## src/rtl/multicycle_ctrl_pkg.sv

```systemverilog
// Shared opcode, condition, state and control-code definitions for the multicycle control unit.
// Pure declarations; no timing or handshake behaviour of its own.
package multicycle_ctrl_pkg;

  localparam logic [4:0] OP_ALU   = 5'b00000;
  localparam logic [4:0] OP_LHI   = 5'b00001;
  localparam logic [4:0] OP_LLI   = 5'b00010;
  localparam logic [4:0] OP_LDRRI = 5'b00011;
  localparam logic [4:0] OP_LDRRR = 5'b00100;
  localparam logic [4:0] OP_STRRI = 5'b00101;
  localparam logic [4:0] OP_STRRR = 5'b00110;
  localparam logic [4:0] OP_ADDI  = 5'b00111;
  localparam logic [4:0] OP_SUBI  = 5'b01000;
  localparam logic [4:0] OP_MOV   = 5'b01011;
  localparam logic [4:0] OP_BCOND = 5'b11000;
  localparam logic [4:0] OP_BAL   = 5'b11001;
  localparam logic [4:0] OP_JMP   = 5'b10000;
  localparam logic [4:0] OP_JALRL = 5'b10001;
  localparam logic [4:0] OP_JALRR = 5'b10010;
  localparam logic [4:0] OP_JR    = 5'b10011;
  localparam logic [4:0] OP_SYS   = 5'b11100;

  localparam logic [2:0] CND_NE = 3'b000;
  localparam logic [2:0] CND_EQ = 3'b001;
  localparam logic [2:0] CND_CS = 3'b010;
  localparam logic [2:0] CND_CC = 3'b011;

  localparam logic [1:0] ALU_ADD = 2'b00;
  localparam logic [1:0] ALU_SUB = 2'b10;

  localparam logic [1:0] JMP_NONE = 2'b00;
  localparam logic [1:0] JMP_IMM  = 2'b01;
  localparam logic [1:0] JMP_LINK = 2'b10;
  localparam logic [1:0] JMP_REG  = 2'b11;

  typedef enum logic [2:0] {
    S_FETCH, S_DECODE, S_EXEC, S_MEM, S_WB, S_HALT, S_ERROR
  } state_e;

  typedef enum logic [4:0] {
    C_ALU, C_ADDI, C_SUBI, C_MOV, C_CMP, C_LHI, C_LLI, C_OUTR, C_LDR,
    C_STR, C_BCOND, C_BAL, C_JMP, C_JR, C_JAL, C_JALRR, C_HLT, C_ILL
  } ins_class_e;

  typedef struct packed {
    ins_class_e cls;
    logic       imm;
    logic       ill;
  } dec_t;

  // Undefined condition codes are treated as never taken.
  function automatic logic cond_met(input logic [2:0] cond, input logic [1:0] zc);
    case (cond)
      CND_CC:  return !zc[0];
      CND_CS:  return zc[0];
      CND_EQ:  return zc[1];
      CND_NE:  return !zc[1];
      default: return 1'b0;
    endcase
  endfunction

endpackage

```

## src/rtl/multicycle_ctrl_ins_class_decode.sv

```systemverilog
// Combinational opcode/sub decode of the latched instruction into an instruction class.
// Zero latency; no handshake.
module ins_class_decode
  import multicycle_ctrl_pkg::*;
#(
  parameter int INS_W = 16
) (
  input  logic [INS_W-1:0] ins,
  output dec_t             dec
);

  logic [4:0] op;
  logic [1:0] sub;
  logic       unused_ins;

  assign op         = ins[INS_W-1 -: 5];
  assign sub        = ins[1:0];
  assign unused_ins = ^ins[INS_W-6:2];

  always_comb begin
    dec.cls = C_ILL;
    dec.imm = 1'b0;
    case (op)
      OP_ALU:   dec.cls = C_ALU;
      OP_LHI:   begin dec.cls = C_LHI;  dec.imm = 1'b1; end
      OP_LLI:   begin dec.cls = C_LLI;  dec.imm = 1'b1; end
      OP_LDRRI: begin dec.cls = C_LDR;  dec.imm = 1'b1; end
      OP_LDRRR: dec.cls = C_LDR;
      OP_STRRI: begin dec.cls = C_STR;  dec.imm = 1'b1; end
      OP_STRRR: begin
        case (sub)
          2'b00:   dec.cls = C_STR;
          2'b01:   dec.cls = C_CMP;
          default: dec.cls = C_ILL;
        endcase
      end
      OP_ADDI:  begin dec.cls = C_ADDI; dec.imm = 1'b1; end
      OP_SUBI:  begin dec.cls = C_SUBI; dec.imm = 1'b1; end
      OP_MOV:   dec.cls = C_MOV;
      OP_BCOND: dec.cls = C_BCOND;
      OP_BAL:   dec.cls = C_BAL;
      OP_JMP:   dec.cls = C_JMP;
      OP_JALRL: dec.cls = C_JAL;
      OP_JALRR: dec.cls = C_JALRR;
      OP_JR:    dec.cls = C_JR;
      OP_SYS: begin
        case (sub)
          2'b00:   dec.cls = C_OUTR;
          2'b01:   dec.cls = C_HLT;
          default: dec.cls = C_ILL;
        endcase
      end
      default:  dec.cls = C_ILL;
    endcase
    dec.ill = (dec.cls == C_ILL);
  end

endmodule

```

## src/rtl/multicycle_ctrl.sv

```systemverilog
// Multicycle control FSM: steps FETCH/DECODE/EXEC/MEM/WB and drives per-step datapath strobes.
// FETCH and MEM hold while MemRdy=0, trapping to ERROR after WAIT_MAX stalled cycles (0 = never).
module multicycle_ctrl
  import multicycle_ctrl_pkg::*;
#(
  parameter int INS_W    = 16,
  parameter int CNT_W    = 3,
  parameter int WAIT_MAX = 15
) (
  input  logic             clk,
  input  logic             Rst_n,
  input  logic [INS_W-1:0] Ins,
  input  logic             MemRdy,
  input  logic [2:0]       PSW_NZC,
  input  logic             Run,
  output logic [CNT_W-1:0] Cnt,
  output logic             Buff_MEMIns,
  output logic             WE_RF,
  output logic             WE_MEM,
  output logic             MEMrd,
  output logic [1:0]       ALUop,
  output logic             OprandB,
  output logic             Buff_PSW,
  output logic             Branch,
  output logic [1:0]       Jump,
  output logic             Buff_PC,
  output logic             Buff_OutR,
  output logic             Done,
  output logic             Err
);

  localparam int WW = (WAIT_MAX > 0) ? $clog2(WAIT_MAX + 1) : 1;

  state_e           state, state_n;
  logic [INS_W-1:0] ins_q;
  logic [WW-1:0]    wait_q, wait_n;
  dec_t             dec;
  logic             timeout;
  logic             unused_n;

  assign unused_n = PSW_NZC[2];
  assign timeout  = (WAIT_MAX != 0) && (wait_q == WW'(WAIT_MAX));

  ins_class_decode #(.INS_W(INS_W)) u_dec (
    .ins (ins_q),
    .dec (dec)
  );

  always_ff @(posedge clk or negedge Rst_n) begin
    if (!Rst_n) begin
      state  <= S_FETCH;
      ins_q  <= '0;
      wait_q <= '0;
    end else begin
      state  <= state_n;
      wait_q <= wait_n;
      if (state == S_FETCH && MemRdy) ins_q <= Ins;
    end
  end

  always_comb begin
    state_n     = state;
    wait_n      = '0;
    Buff_MEMIns = 1'b0;
    WE_RF       = 1'b0;
    WE_MEM      = 1'b0;
    MEMrd       = 1'b0;
    ALUop       = ALU_ADD;
    OprandB     = 1'b0;
    Buff_PSW    = 1'b0;
    Branch      = 1'b0;
    Jump        = JMP_NONE;
    Buff_PC     = 1'b0;
    Buff_OutR   = 1'b0;
    Done        = 1'b0;
    Err         = 1'b0;
    case (state)
      S_FETCH: begin
        Buff_MEMIns = 1'b1;
        if (MemRdy)       state_n = S_DECODE;
        else if (timeout) state_n = S_ERROR;
        else              wait_n  = wait_q + WW'(1);
      end
      S_DECODE: begin
        if (dec.ill) begin
          state_n = S_ERROR;
        end else if (dec.cls == C_HLT) begin
          Buff_PC = 1'b1;
          state_n = S_HALT;
        end else begin
          state_n = S_EXEC;
        end
      end
      S_EXEC: begin
        state_n = S_FETCH;
        case (dec.cls)
          C_ALU:   begin ALUop = ins_q[1:0]; state_n = S_WB; end
          C_ADDI:  begin OprandB = 1'b1; state_n = S_WB; end
          C_SUBI:  begin ALUop = ALU_SUB; OprandB = 1'b1; state_n = S_WB; end
          C_MOV:   state_n = S_WB;
          C_CMP:   begin ALUop = ALU_SUB; Buff_PSW = 1'b1; Buff_PC = 1'b1; end
          C_LHI,
          C_LLI:   begin OprandB = 1'b1; WE_RF = 1'b1; Buff_PC = 1'b1; end
          C_OUTR:  begin Buff_OutR = 1'b1; Buff_PC = 1'b1; end
          C_LDR,
          C_STR:   begin OprandB = dec.imm; state_n = S_MEM; end
          C_BCOND: begin Branch = cond_met(ins_q[INS_W-6 -: 3], PSW_NZC[1:0]); Buff_PC = 1'b1; end
          C_BAL:   begin Branch = 1'b1; Buff_PC = 1'b1; end
          C_JMP:   begin Jump = JMP_IMM; Buff_PC = 1'b1; end
          C_JR:    begin Jump = JMP_REG; Buff_PC = 1'b1; end
          C_JAL:   begin Jump = JMP_LINK; state_n = S_WB; end
          C_JALRR: begin Jump = JMP_REG; state_n = S_WB; end
          default: state_n = S_ERROR;
        endcase
      end
      S_MEM: begin
        MEMrd  = (dec.cls == C_LDR);
        WE_MEM = (dec.cls != C_LDR);
        // A store retires on the cycle its write is accepted.
        if (MemRdy) begin
          Buff_PC = (dec.cls != C_LDR);
          state_n = (dec.cls == C_LDR) ? S_WB : S_FETCH;
        end else if (timeout) begin
          state_n = S_ERROR;
        end else begin
          wait_n = wait_q + WW'(1);
        end
      end
      S_WB: begin
        WE_RF    = 1'b1;
        Buff_PC  = 1'b1;
        Buff_PSW = (dec.cls == C_ALU) || (dec.cls == C_ADDI) || (dec.cls == C_SUBI);
        state_n  = S_FETCH;
      end
      S_HALT: begin
        Done = 1'b1;
        if (Run) state_n = S_FETCH;
      end
      S_ERROR: begin
        Err = 1'b1;
        if (Run) state_n = S_FETCH;
      end
      default: state_n = S_FETCH;
    endcase
  end

  always_comb begin
    case (state)
      S_DECODE: Cnt = CNT_W'(1);
      S_EXEC:   Cnt = CNT_W'(2);
      S_MEM:    Cnt = CNT_W'(3);
      S_WB:     Cnt = CNT_W'(4);
      default:  Cnt = '0;
    endcase
  end

endmodule

```

## config.mk

```make
export PLATFORM = asap7
export DESIGN_NAME = multicycle_ctrl
export DESIGN_NICKNAME = d
export VERILOG_FILES = /design/src/rtl/multicycle_ctrl_pkg.sv /design/src/rtl/multicycle_ctrl_ins_class_decode.sv /design/src/rtl/multicycle_ctrl.sv
export SDC_FILE = /design/constraint.sdc
export NUM_CORES = 1
export LEC_CHECK = 0
export ABC_CLOCK_PERIOD_IN_PS = 233
export BUFFER_PORTS_ARGS = -buffer_cell BUFx2_ASAP7_75t_R
export CORE_ASPECT_RATIO = 0.5
export CORE_MARGIN = 1
export CORE_UTILIZATION = 55
export CORNER = BC
export DETAILED_ROUTE_END_ITERATION = 16
export GPL_ROUTABILITY_DRIVEN = 0
export GPL_TIMING_DRIVEN = 1
export PLACE_DENSITY = 0.82
export REMOVE_ABC_BUFFERS = 1
export SLEW_MARGIN = 20
export SYNTH_ARGS = -nofsm -noshare
export SYNTH_HDL_FRONTEND = slang
export SYNTH_SLANG_ARGS = --single-unit
```

## constraint.sdc

```tcl
# times in ps, capacitances in fF
create_clock -name clk -period 233 [get_ports clk]
set_clock_uncertainty 5 [all_clocks]
set_input_delay 34.95 -clock clk [delete_from_list [all_inputs] [get_ports clk]]
set_output_delay 34.95 -clock clk [all_outputs]
set_load 0.5 [all_outputs]
```

==> metrics.txt, run 1 <==
Reg power frac=0.168; clk buf depth=2; Ys Warns=1; worst r2r path cells=9; Sw Share=0.4123; synthesized area=22.99 um2; Worst-Skew Late Latency=35 ps; launch point of the worst path=ins_q[11]$_DFFE_PN0P_; MaxCap Viol Count=0; FF-to-FF setup slack=5 ps; RSZ-0062 raised after global routing=true; die area=73.23 um2; average size of a mapped cell=0.1173 um2; FF+latch count, synth=17; Crit Path Max Fanout=3; Die Width=11.14 um; Peak VDD IR=10280 uV; worst r2r dst=state[0]$_DFFE_PN0P_; max-slew violation count=0; WP data required=193 ps; Site Rows=16; HP Class=in2reg; routed len/inst=1.594 um; Slowest-stage cell, CP=DFFASRHQNx1; WL final=494 um; Clk pwr share=0.066; commonest non-fill, non-tap cell in the layout=BUFx3; Seq/Total Area, Yosys=0.2803; via/cell ratio=6.568; Bufs and invs on worst path=5; hpwl dp=381 um; Pleak=19.14 nW; largest net degree at the start of global routing=20; CTS root buf=BUFx2; PD cells=41330 nW/um2; most frequent cells in the layout=42 x BUFx3, 31 x BUFx2, 27 x AO21x1, 20 x AND2x2; combinational share of power=0.766; port bufs=33; min Tclk post-route=275.5 ps; Fmax achieved=3629 MHz; Crit Path Class=reg2out; CTS tree=built; Detailed Routing Iterations Pass 1=4; vias in the first global route=1933; ys async rst share=1.000; share of layout cells above drive strength 1=0.4676; DP Worst Slack=-11.96 ps; worst setup path endpoint=Buff_PC; area growth from synthesis to layout=33.35%; total number of vias=2036; Die H=6.572 um; first-pass GRT wire length=817 um; Worst-Margin Slew=71.30 ps; R2R Path Start=ins_q[11]$_DFFE_PN0P_; Pint=744.7 uW; H-Tree Depth=1; failing checks=negative setup slack; core area=39.19 um2; IO Pins=41; largest stage delay on the critical path=48 ps; final setup violating endpoints=7; synthesized instance count=196; critical path data arrival time=236 ps; final worst path period share=1.183; remaining antenna violation count=0; cell family with most CP delay=simple AND/OR/NAND/NOR gates; Starting DRT DRC Count=64; post-synth cell types=31; FILL cells=196; Crit. path cell count=10; minimum hold slack=5.584 ps; Starting Density=0.5867; P_sw=522.4 uW; TritonCTS Buffers=3; grt total ovfl=0; Hold Fails Final Rpt=0; Nets=302; Most common cell on crit path=BUFx3; Reg clk slew, reported paths=23 ps; total power=1.267 mW; total track usage=0.08512; Crit. End Element=output pin; worst-path cell chain=BUFx3 -> INVx2 -> BUFx3 -> OR4x1 -> INVx1 -> AND3x1 -> OR3x1 -> AO221x1 -> AO21x1 -> BUFx3; clk sink count=17; Primary FF master, synth=DFFASRHQNx1; status=finished, violations left; ANT cells=0; Slew HR=0.7772; crit start category=register; drt drc=0; setup slack after layout=-42.54 ps
[power groups by stage]
stage | sequential (mW) | combinational [mW] | clock, mW
floorplan | 0.284 | 0.563 | 0
global placement | 0.214 | 0.893 | 0
detailed placement | 0.214 | 0.904 | 0
CTS | 0.212 | 0.947 | 0.0833
global route | 0.217 | 1.01 | 0.0878
finish | 0.213 | 0.971 | 0.0833
[cell usage after synthesis (3+ instances only)]
cell	number	share of area
AO221x1	3	0.019
AND4x1	6	0.027
NOR2x1	16	0.061
OA21x2	9	0.040
AO32x1	5	0.025
OR3x1	7	0.027
NAND2x1	11	0.042
OR4x1	5	0.022
OR2x2	4	0.015
AO21x1	27	0.10
AND3x1	16	0.061
XOR2x2	4	0.028
OA211x2	3	0.015
AND2x2	20	0.076
DFFASRHQNx1	17	0.28
BUFx3	4	0.015
INVx1	15	0.029
BUFx2	8	0.025
[sequential cells by signal (all words and copies together), names as in the netlist]
signal	count
wait_q	4
ins_q	10
state	3
[worst register-to-register path, stage delays in order, from the launching register on]
cell and delay, ps:
DFFASRHQNx1 48, BUFx6f 20, NAND2x1 16, OR3x1 15, AO21x1 11, AO21x1 17
AND4x1 22, AND4x1 25, BUFx3 16, AO221x2 23
[logic make-up after synthesis]
logic type / share of synthesized area
compound gates: 0.2524
xor+xnor: 0.03488
buf+inv: 0.08687
flops: 0.2803
other cells: 0.001902
simple gates: 0.3437
[stage by stage]
stage / TNS, ps / instance area (um2) / utilization / cells
after global placement: -8.938 / 29.16 / 0.7440 / 298
final: -153.4 / 30.66 / 0.7824 / 310
after floorplan: -23.62 / 22.47 / - / 198
after global routing: -204.5 / 30.66 / 0.7824 / 310
after CTS: -146.5 / 30.30 / 0.7731 / 307
after detailed placement: -11.96 / 29.16 / 0.7440 / 298
[how the worst min path moves through the flow]
stage	start	to	slack (ps)	depth (start not counted)
final	Ins[15]	ins_q[15]$_DFFE_PN0P_	6	2
after floorplan	Rst_n	ins_q[0]$_DFFE_PN0P_	13	0
after CTS	Ins[15]	ins_q[15]$_DFFE_PN0P_	6	2
after detailed placement	Rst_n	ins_q[8]$_DFFE_PN0P_	37	1
after global placement	Rst_n	ins_q[9]$_DFFE_PN0P_	36	1
after global routing	Ins[15]	ins_q[15]$_DFFE_PN0P_	3	2
[final cells by class]
class,count,area (um2),share of cell area
repair buffers,76,6.590,0.2149
tie cells,17,0.7436,0.02425
clock buffers,4,0.4520,0.01474
inverters,17,0.8165,0.02663
well taps,32,0.9331,0.03043
multi-input cells,147,14.68,0.4788
flip-flops and latches,17,6.444,0.2102
[metal layers]
metal / share of wire / wire length (um) / GRT usage / up-vias
M1: - / - / - / 830
M2: 0.35 / 172 / 0.1809 / 1046
M3: 0.47 / 232 / 0.1741 / 137
M4: 0.13 / 66 / 0.03372 / 23
M5: 0.047 / 23 / 0.02609 / 0
M6: 0 / 0 / 0 / 0
M7: 0 / 0 / 0 / -
[timing repair]
action / 4_1_cts / 5_1_grt
pin swaps: 7 / 3
setup buffers: 4 / 3
hold buffers: 1 / 0
setup endpoints to repair: 9 / 10
endpoints found under the hold margin: 7 / 0
gates resized for setup: 13 / 1
Note: power is estimated with default switching activity, not from simulation.
==> run 2: changes to the inputs <==
CORE_ASPECT_RATIO = 1.2   (was 0.5)
CTS_BUF_LIST = BUFx16f_ASAP7_75t_R   (was default)
HOLD_SLACK_MARGIN = 15.0   (was default)
==> run 2 against run 1 <==
Effect of this change:
- first-iteration DRC count down 41%
- utilization increased by 4.3 points
- sequential power about the same
- final cell count is 7.7% higher
- non-clock buffer count rose by 6
- global-route usage rose by 0.93 points
- the run still ends with negative setup slack unresolved
- largest cell class unchanged
- clock power rose by 96%
- highest routed layer unchanged
- sequential share of layout area down 1.2 points
==> metrics.txt, run 2 (same netlist as run 1, synthesis figures left out) <==
Die H=9.082 um (+38%); worst r2r path cells=9 (unchanged); Crit Path Class=reg2out; Slew HR=0.7876 (+0.01043); Die Width=7.902 um (-29%); worst-path cell chain=BUFx3 -> AND3x1 -> AO21x1 -> AO221x1 -> AO221x1 -> INVx1 -> AND4x1 -> AO21x1 -> BUFx3; min Tclk post-route=274.3 ps (-1.199 ps); most frequent cells in the layout=44 x BUFx3, 31 x BUFx2, 27 x AO21x1, 17 x DFFASRHQNx1, 17 x TIEHIx1; final setup violating endpoints=7 (unchanged); HP Class=in2reg; Nets=308 (+2.0%); Starting DRT DRC Count=38 (-41%); combinational share of power=0.731 (-0.035); Pint=851.1 uW (+14%); CTS root buf=BUFx16f; P_sw=559.5 uW (+7.1%); R2R Path Start=ins_q[11]$_DFFE_PN0P_; Starting Density=0.5841 (-0.002608); Crit. path cell count=9 (-1); top layer in use=M5; commonest non-fill, non-tap cell in the layout=BUFx3; H-Tree Depth=1 (unchanged); total track usage=0.09439 (+0.009270); M2 Wirelength=175 um (+1.7%); final worst path period share=1.177 (-0.005146); Worst-Margin Slew=67.97 ps (-3.337 ps); IO Pins=41 (unchanged); Worst-Skew Late Latency=28 ps (-6 ps); worst r2r dst=state[0]$_DFFE_PN0P_; via/cell ratio=6.416 (-2.3%); share of layout cells above drive strength 1=0.4789 (+0.01125); total number of vias=2143 (+5.3%); port bufs=33 (unchanged); clk buf depth=2 (unchanged); status=finished, violations left; largest stage delay on the critical path=53 ps (+5 ps); total power=1.411 mW (+11%); Crit. End Element=output pin; die area=71.77 um2 (-2.0%); PD cells=43430 nW/um2 (+5.1%); Site Rows=25 (+9); most flop-heavy register=ins_q; Hold Fails Final Rpt=0 (unchanged); Detail Route M3 WL=313 um (+35%); Pleak=20.53 nW (+7.2%); Detailed Routing Iterations Pass 1=2 (-2); core area=39.37 um2 (+0.45%); drt drc=0 (unchanged); Clk pwr share=0.116 (+0.050); max-slew violation count=0 (unchanged); Sw Share=0.3967 (-0.01561); Final Util=0.8252 (+0.04282); Reg clk slew, reported paths=8 ps (-16 ps); RSZ-0062 raised after global routing=true; Bufs and invs on worst path=3 (-2); failing checks=negative setup slack; max FFs per register=10 (unchanged); vias in the first global route=2010 (+4.0%); leading registers by flop count=ins_q x10, wait_q x4, state x3; CTS tree=built; hold_sp=Ins[13]; critical path data arrival time=234 ps (about the same); grt total ovfl=0 (unchanged); crit start category=register; DP Worst Slack=-10.40 ps (+1.565 ps); hpwl dp=389.9 um (+2.3%); Peak VDD IR=21790 uV (+110%); routed len/inst=1.641 um (+3.0%); Crit Path Max Fanout=5 (+2); remaining antenna violation count=0 (unchanged); ANT cells=0 (unchanged); first-pass GRT wire length=858 um (+5.0%); Reg power frac=0.153 (-0.015); WL final=548 um (+11%); WHS Endpoint=ins_q[13]$_DFFE_PN0P_; clk sink count=17 (unchanged); setup slack after layout=-41.34 ps (+1.199 ps); FF-to-FF setup slack=-5 ps (-10 ps); MaxCap Viol Count=0 (unchanged); WP data required=193 ps (about the same); Slowest-stage cell, CP=DFFASRHQNx1; wire length on M4=43 um (-35%); area growth from synthesis to layout=41.28%; cell family with most CP delay=compound AO/OA/AOI/OAI gates; TritonCTS Buffers=3 (unchanged); WHS Path Cells=2 (unchanged); Fmax achieved=3645 MHz (+0.44%); largest net degree at the start of global routing=20 (unchanged)
==> run 2: cell count changes in the layout (fill, tap and decap cells not counted), sizes merged <==
| cell | change |
|---|---|
| INV | +1 |
| BUF | +5 |
==> run 2: power groups by stage <==
stage / clock network, mW / registers [mW] / logic (mW)
floorplan: 0 / 0.284 / 0.563
finish: 0.163 / 0.216 / 1.03
detailed placement: 0 / 0.216 / 0.905
global route: 0.167 / 0.219 / 1.06
CTS: 0.164 / 0.214 / 0.969
global placement: 0 / 0.215 / 0.896
==> run 2: worst max path at each step <==
stage                               start  endpoint  slack [ps]
global route        ins_q[11]$_DFFE_PN0P_   Buff_PC         -45
floorplan           ins_q[11]$_DFFE_PN0P_   Buff_PC         -19
detailed placement  ins_q[11]$_DFFE_PN0P_   Buff_PC         -10
CTS                 ins_q[11]$_DFFE_PN0P_   Buff_PC         -38
finish              ins_q[11]$_DFFE_PN0P_   Buff_PC         -41
global placement    ins_q[11]$_DFFE_PN0P_   Buff_PC          -7
==> run 2: cell type report <==
type	count	area, um2
inverters	17	0.8748
clock buffers	3	0.9623
multi-input cells	147	14.87
tie cells	17	0.7436
repair buffers	82	7.071
fillers	207	6.882
flip-flops and latches	17	6.444
well taps	50	1.458
clock inverters	1	0.05832
==> run 2: routing by layer <==
layer	up-vias	track usage
M1	842	-
M2	1156	0.1747
M3	123	0.2262
M4	22	0.02945
M5	0	0.01961
M6	0	0
M7	-	0
==> run 2: per-stage QoR <==
| stage | TNS [ps] | cells | instance area, um2 | hold WS, ps |
|---|---|---|---|---|
| after global routing | -137.6 | 334 | 32.48 | 15.27 |
| after CTS | -88.39 | 328 | 31.45 | 15.09 |
| after detailed placement | -15.11 | 314 | 29.45 | 36.42 |
| final | -108.2 | 334 | 32.48 | 14.87 |
| after global placement | -7.175 | 314 | 29.45 | 36.53 |
| after floorplan | -23.62 | 198 | 22.47 | 13.05 |
==> run 2: repair_timing <==
item	in CTS	in global routing
pin swaps	8	9
endpoints found under the hold margin	17	1
setup buffers	8	4
hold buffers	1	1
resized for setup	6	16
setup endpoints to repair	8	7
cloned	1	1
==> run 3: changes to the inputs <==
PLACE_DENSITY = default   (was 0.82)
PLACE_DENSITY_LB_ADDON = 0.1   (was default)
==> run 3 against run 2 <==
Effect of this change:
- the run still ends with negative setup slack unresolved
- register-to-register slack improved by 11 ps
- setup slack gained 5.4 ps
- sequential power about the same
- clock power is essentially flat
- utilization grew 0.85 points
- global-route usage up 0.68 points
- sequential share of layout area shrank 0.20 points
- maximum frequency up 2.0%
- critical path type unchanged
- largest power group unchanged
==> metrics.txt, run 3 (same netlist as run 1, synthesis figures left out) <==
placed cell area=30.01 um2 (+1.9%); first-pass GRT wire length=925 um (+7.8%); critical path data arrival time=229 ps (-5 ps); Pint=863.5 uW (+1.5%); WP data required=193 ps (about the same); failing checks=negative setup slack; Die H=9.082 um (unchanged); Crit. End Element=output pin; remaining antenna violation count=0 (unchanged); H-Tree Depth=1 (unchanged); Worst-Skew Late Latency=27 ps (about the same); max FFs per register=10 (unchanged); FILL cells=192 (-7.2%); FF+latch area=6.444 um2 (unchanged); Crit Path Max Fanout=4 (-1); HP Class=in2reg; WL final=572 um (+4.4%); CTS tree=built; Detailed Routing Iterations Pass 1=4 (+2); commonest non-fill, non-tap cell in the layout=BUFx3; PD cells=43650 nW/um2 (+0.51%); Reg power frac=0.153 (about the same); share of layout cells above drive strength 1=0.4877 (+0.008846); Die Width=7.902 um (unchanged); leading registers by flop count=ins_q x10, wait_q x4, state x3; area growth from synthesis to layout=42.74%; DP Worst Slack=-11.28 ps (-0.8857 ps); combinational share of power=0.733 (+0.002); max-slew violation count=0 (unchanged); clk sink count=17 (unchanged); Reg clk slew, reported paths=8 ps (about the same); grt total ovfl=0 (unchanged); Nets=309 (+0.32%); drt drc=0 (unchanged); CTS root buf=BUFx16f; largest net degree at the start of global routing=22 (+10%); Pleak=21.08 nW (+2.7%); RSZ-0062 raised after global routing=true; vias in the first global route=2137 (+6.3%); most frequent cells in the layout=46 x BUFx3, 28 x BUFx2, 27 x AO21x1; status=finished, violations left; die area=71.77 um2 (unchanged); Sw Share=0.3972 (+0.0005074); ANT cells=0 (unchanged); total number of vias=2190 (+2.2%); via/cell ratio=6.537 (+1.9%); routed len/inst=1.707 um (+4.1%); total track usage=0.1012 (+0.006814); port bufs=33 (unchanged); Starting Density=0.5841 (unchanged); min Tclk post-route=269.0 ps (-5.394 ps); design area=32.82 um2 (+1.0%); most flop-heavy register=ins_q; setup slack after layout=-35.95 ps (+5.394 ps); clk buf depth=2 (unchanged); hpwl dp=427.2 um (+9.6%); MaxCap Viol Count=0 (unchanged); total power=1.432 mW (+1.5%); Slew HR=0.7938 (+0.006240); Multi-input gate area=14.87 um2 (unchanged); final setup violating endpoints=6 (-1); core area=39.37 um2 (unchanged); Starting DRT DRC Count=33 (-13%); Worst-Margin Slew=65.97 ps (-1.997 ps); TritonCTS Buffers=3 (unchanged); final worst path period share=1.154 (-0.02315); Hold Fails Final Rpt=0 (unchanged); Peak VDD IR=22440 uV (+3.0%); Clk pwr share=0.114 (-0.002); crit start category=register; Crit Path Class=reg2out; Site Rows=25 (unchanged); P_sw=568.9 uW (+1.7%); Fmax achieved=3718 MHz (+2.0%); IO Pins=41 (unchanged)
[run 3: changes by cell type in the layout (fill, tap and decap cells not counted), moves of 2 or more]
| cell | previous run | this run |
|---|---|---|
| BUFx4f | 2 | 0 |
| BUFx3 | 44 | 46 |
| BUFx6f | 5 | 9 |
| BUFx2 | 31 | 28 |
[run 3: final timing paths]
path / from / end / slack, ps / depth (start not counted)
worst min-delay path: Ins[9] / ins_q[9]$_DFFE_PN0P_ / 15 / 2
max in group asynchronous: Rst_n / state[1]$_DFFE_PN0P_ / 191 / 2
min in group asynchronous: Rst_n / ins_q[10]$_DFFE_PN0P_ / 20 / 2
worst max-delay path: ins_q[15]$_DFFE_PN0P_ / Buff_PC / -36 / 8
worst max register to register: ins_q[15]$_DFFE_PN0P_ / state[0]$_DFFE_PN0P_ / 6 / 7
worst min register to register: wait_q[3]$_DFF_PN0_ / wait_q[3]$_DFF_PN0_ / 44 / 2
[run 3: final cells by class]
type | count | area share
clock inverters | 1 | 0.001777
tie cells | 17 | 0.02266
well taps | 50 | 0.04442
inverters | 17 | 0.02754
clock buffers | 3 | 0.02932
repair buffers | 83 | 0.2248
multi-input cells | 147 | 0.4531
flip-flops and latches | 17 | 0.1964
[run 3: layer usage]
metal	wire (um)	up-vias	share of wire	track usage
M2	176	1171	0.31	0.1866
M1	-	844	-	-
M3	326	146	0.57	0.2471
M7	0	-	0	0
M6	0	0	0	0
M4	49	29	0.086	0.02825
M5	20	0	0.035	0.01900
[run 3: power groups by stage]
stage | registers (mW) | logic [mW] | clock network (mW)
after floorplan | 0.284 | 0.563 | 0
after global placement | 0.217 | 0.916 | 0
after detailed placement | 0.218 | 0.931 | 0
after CTS | 0.218 | 1.01 | 0.164
after global routing | 0.222 | 1.08 | 0.167
final | 0.218 | 1.05 | 0.164
[run 3: metrics by stage]
stage               hold slack (ps)  setup TNS (ps)  utilization  cells
detailed placement            36.61          -13.24       0.7622    319
global route                  15.36          -148.2       0.8337    335
CTS                           15.82          -108.7       0.8241    331
global placement              36.13          -10.35       0.7622    319
finish                        15.48          -120.0       0.8337    335
floorplan                     13.05          -23.62            -    198
[run 3: critical path: stages (launching register included)]
cell and delay, ps:
DFFASRHQNx1 55, BUFx3 24, AND3x1 14, AND2x2 18, AO21x1 16, OR3x1 23, AO221x1 22, AO21x1 16
BUFx3 12
[run 3: timing repair]
item                                    CTS  global route
cloned                                    1             0
hold endpoints to repair                 17             0
hold buffers                              1             0
pin swaps                                11             2
endpoints found under the setup margin    7             6
gates resized for setup                  22             2
setup buffers                             7             4
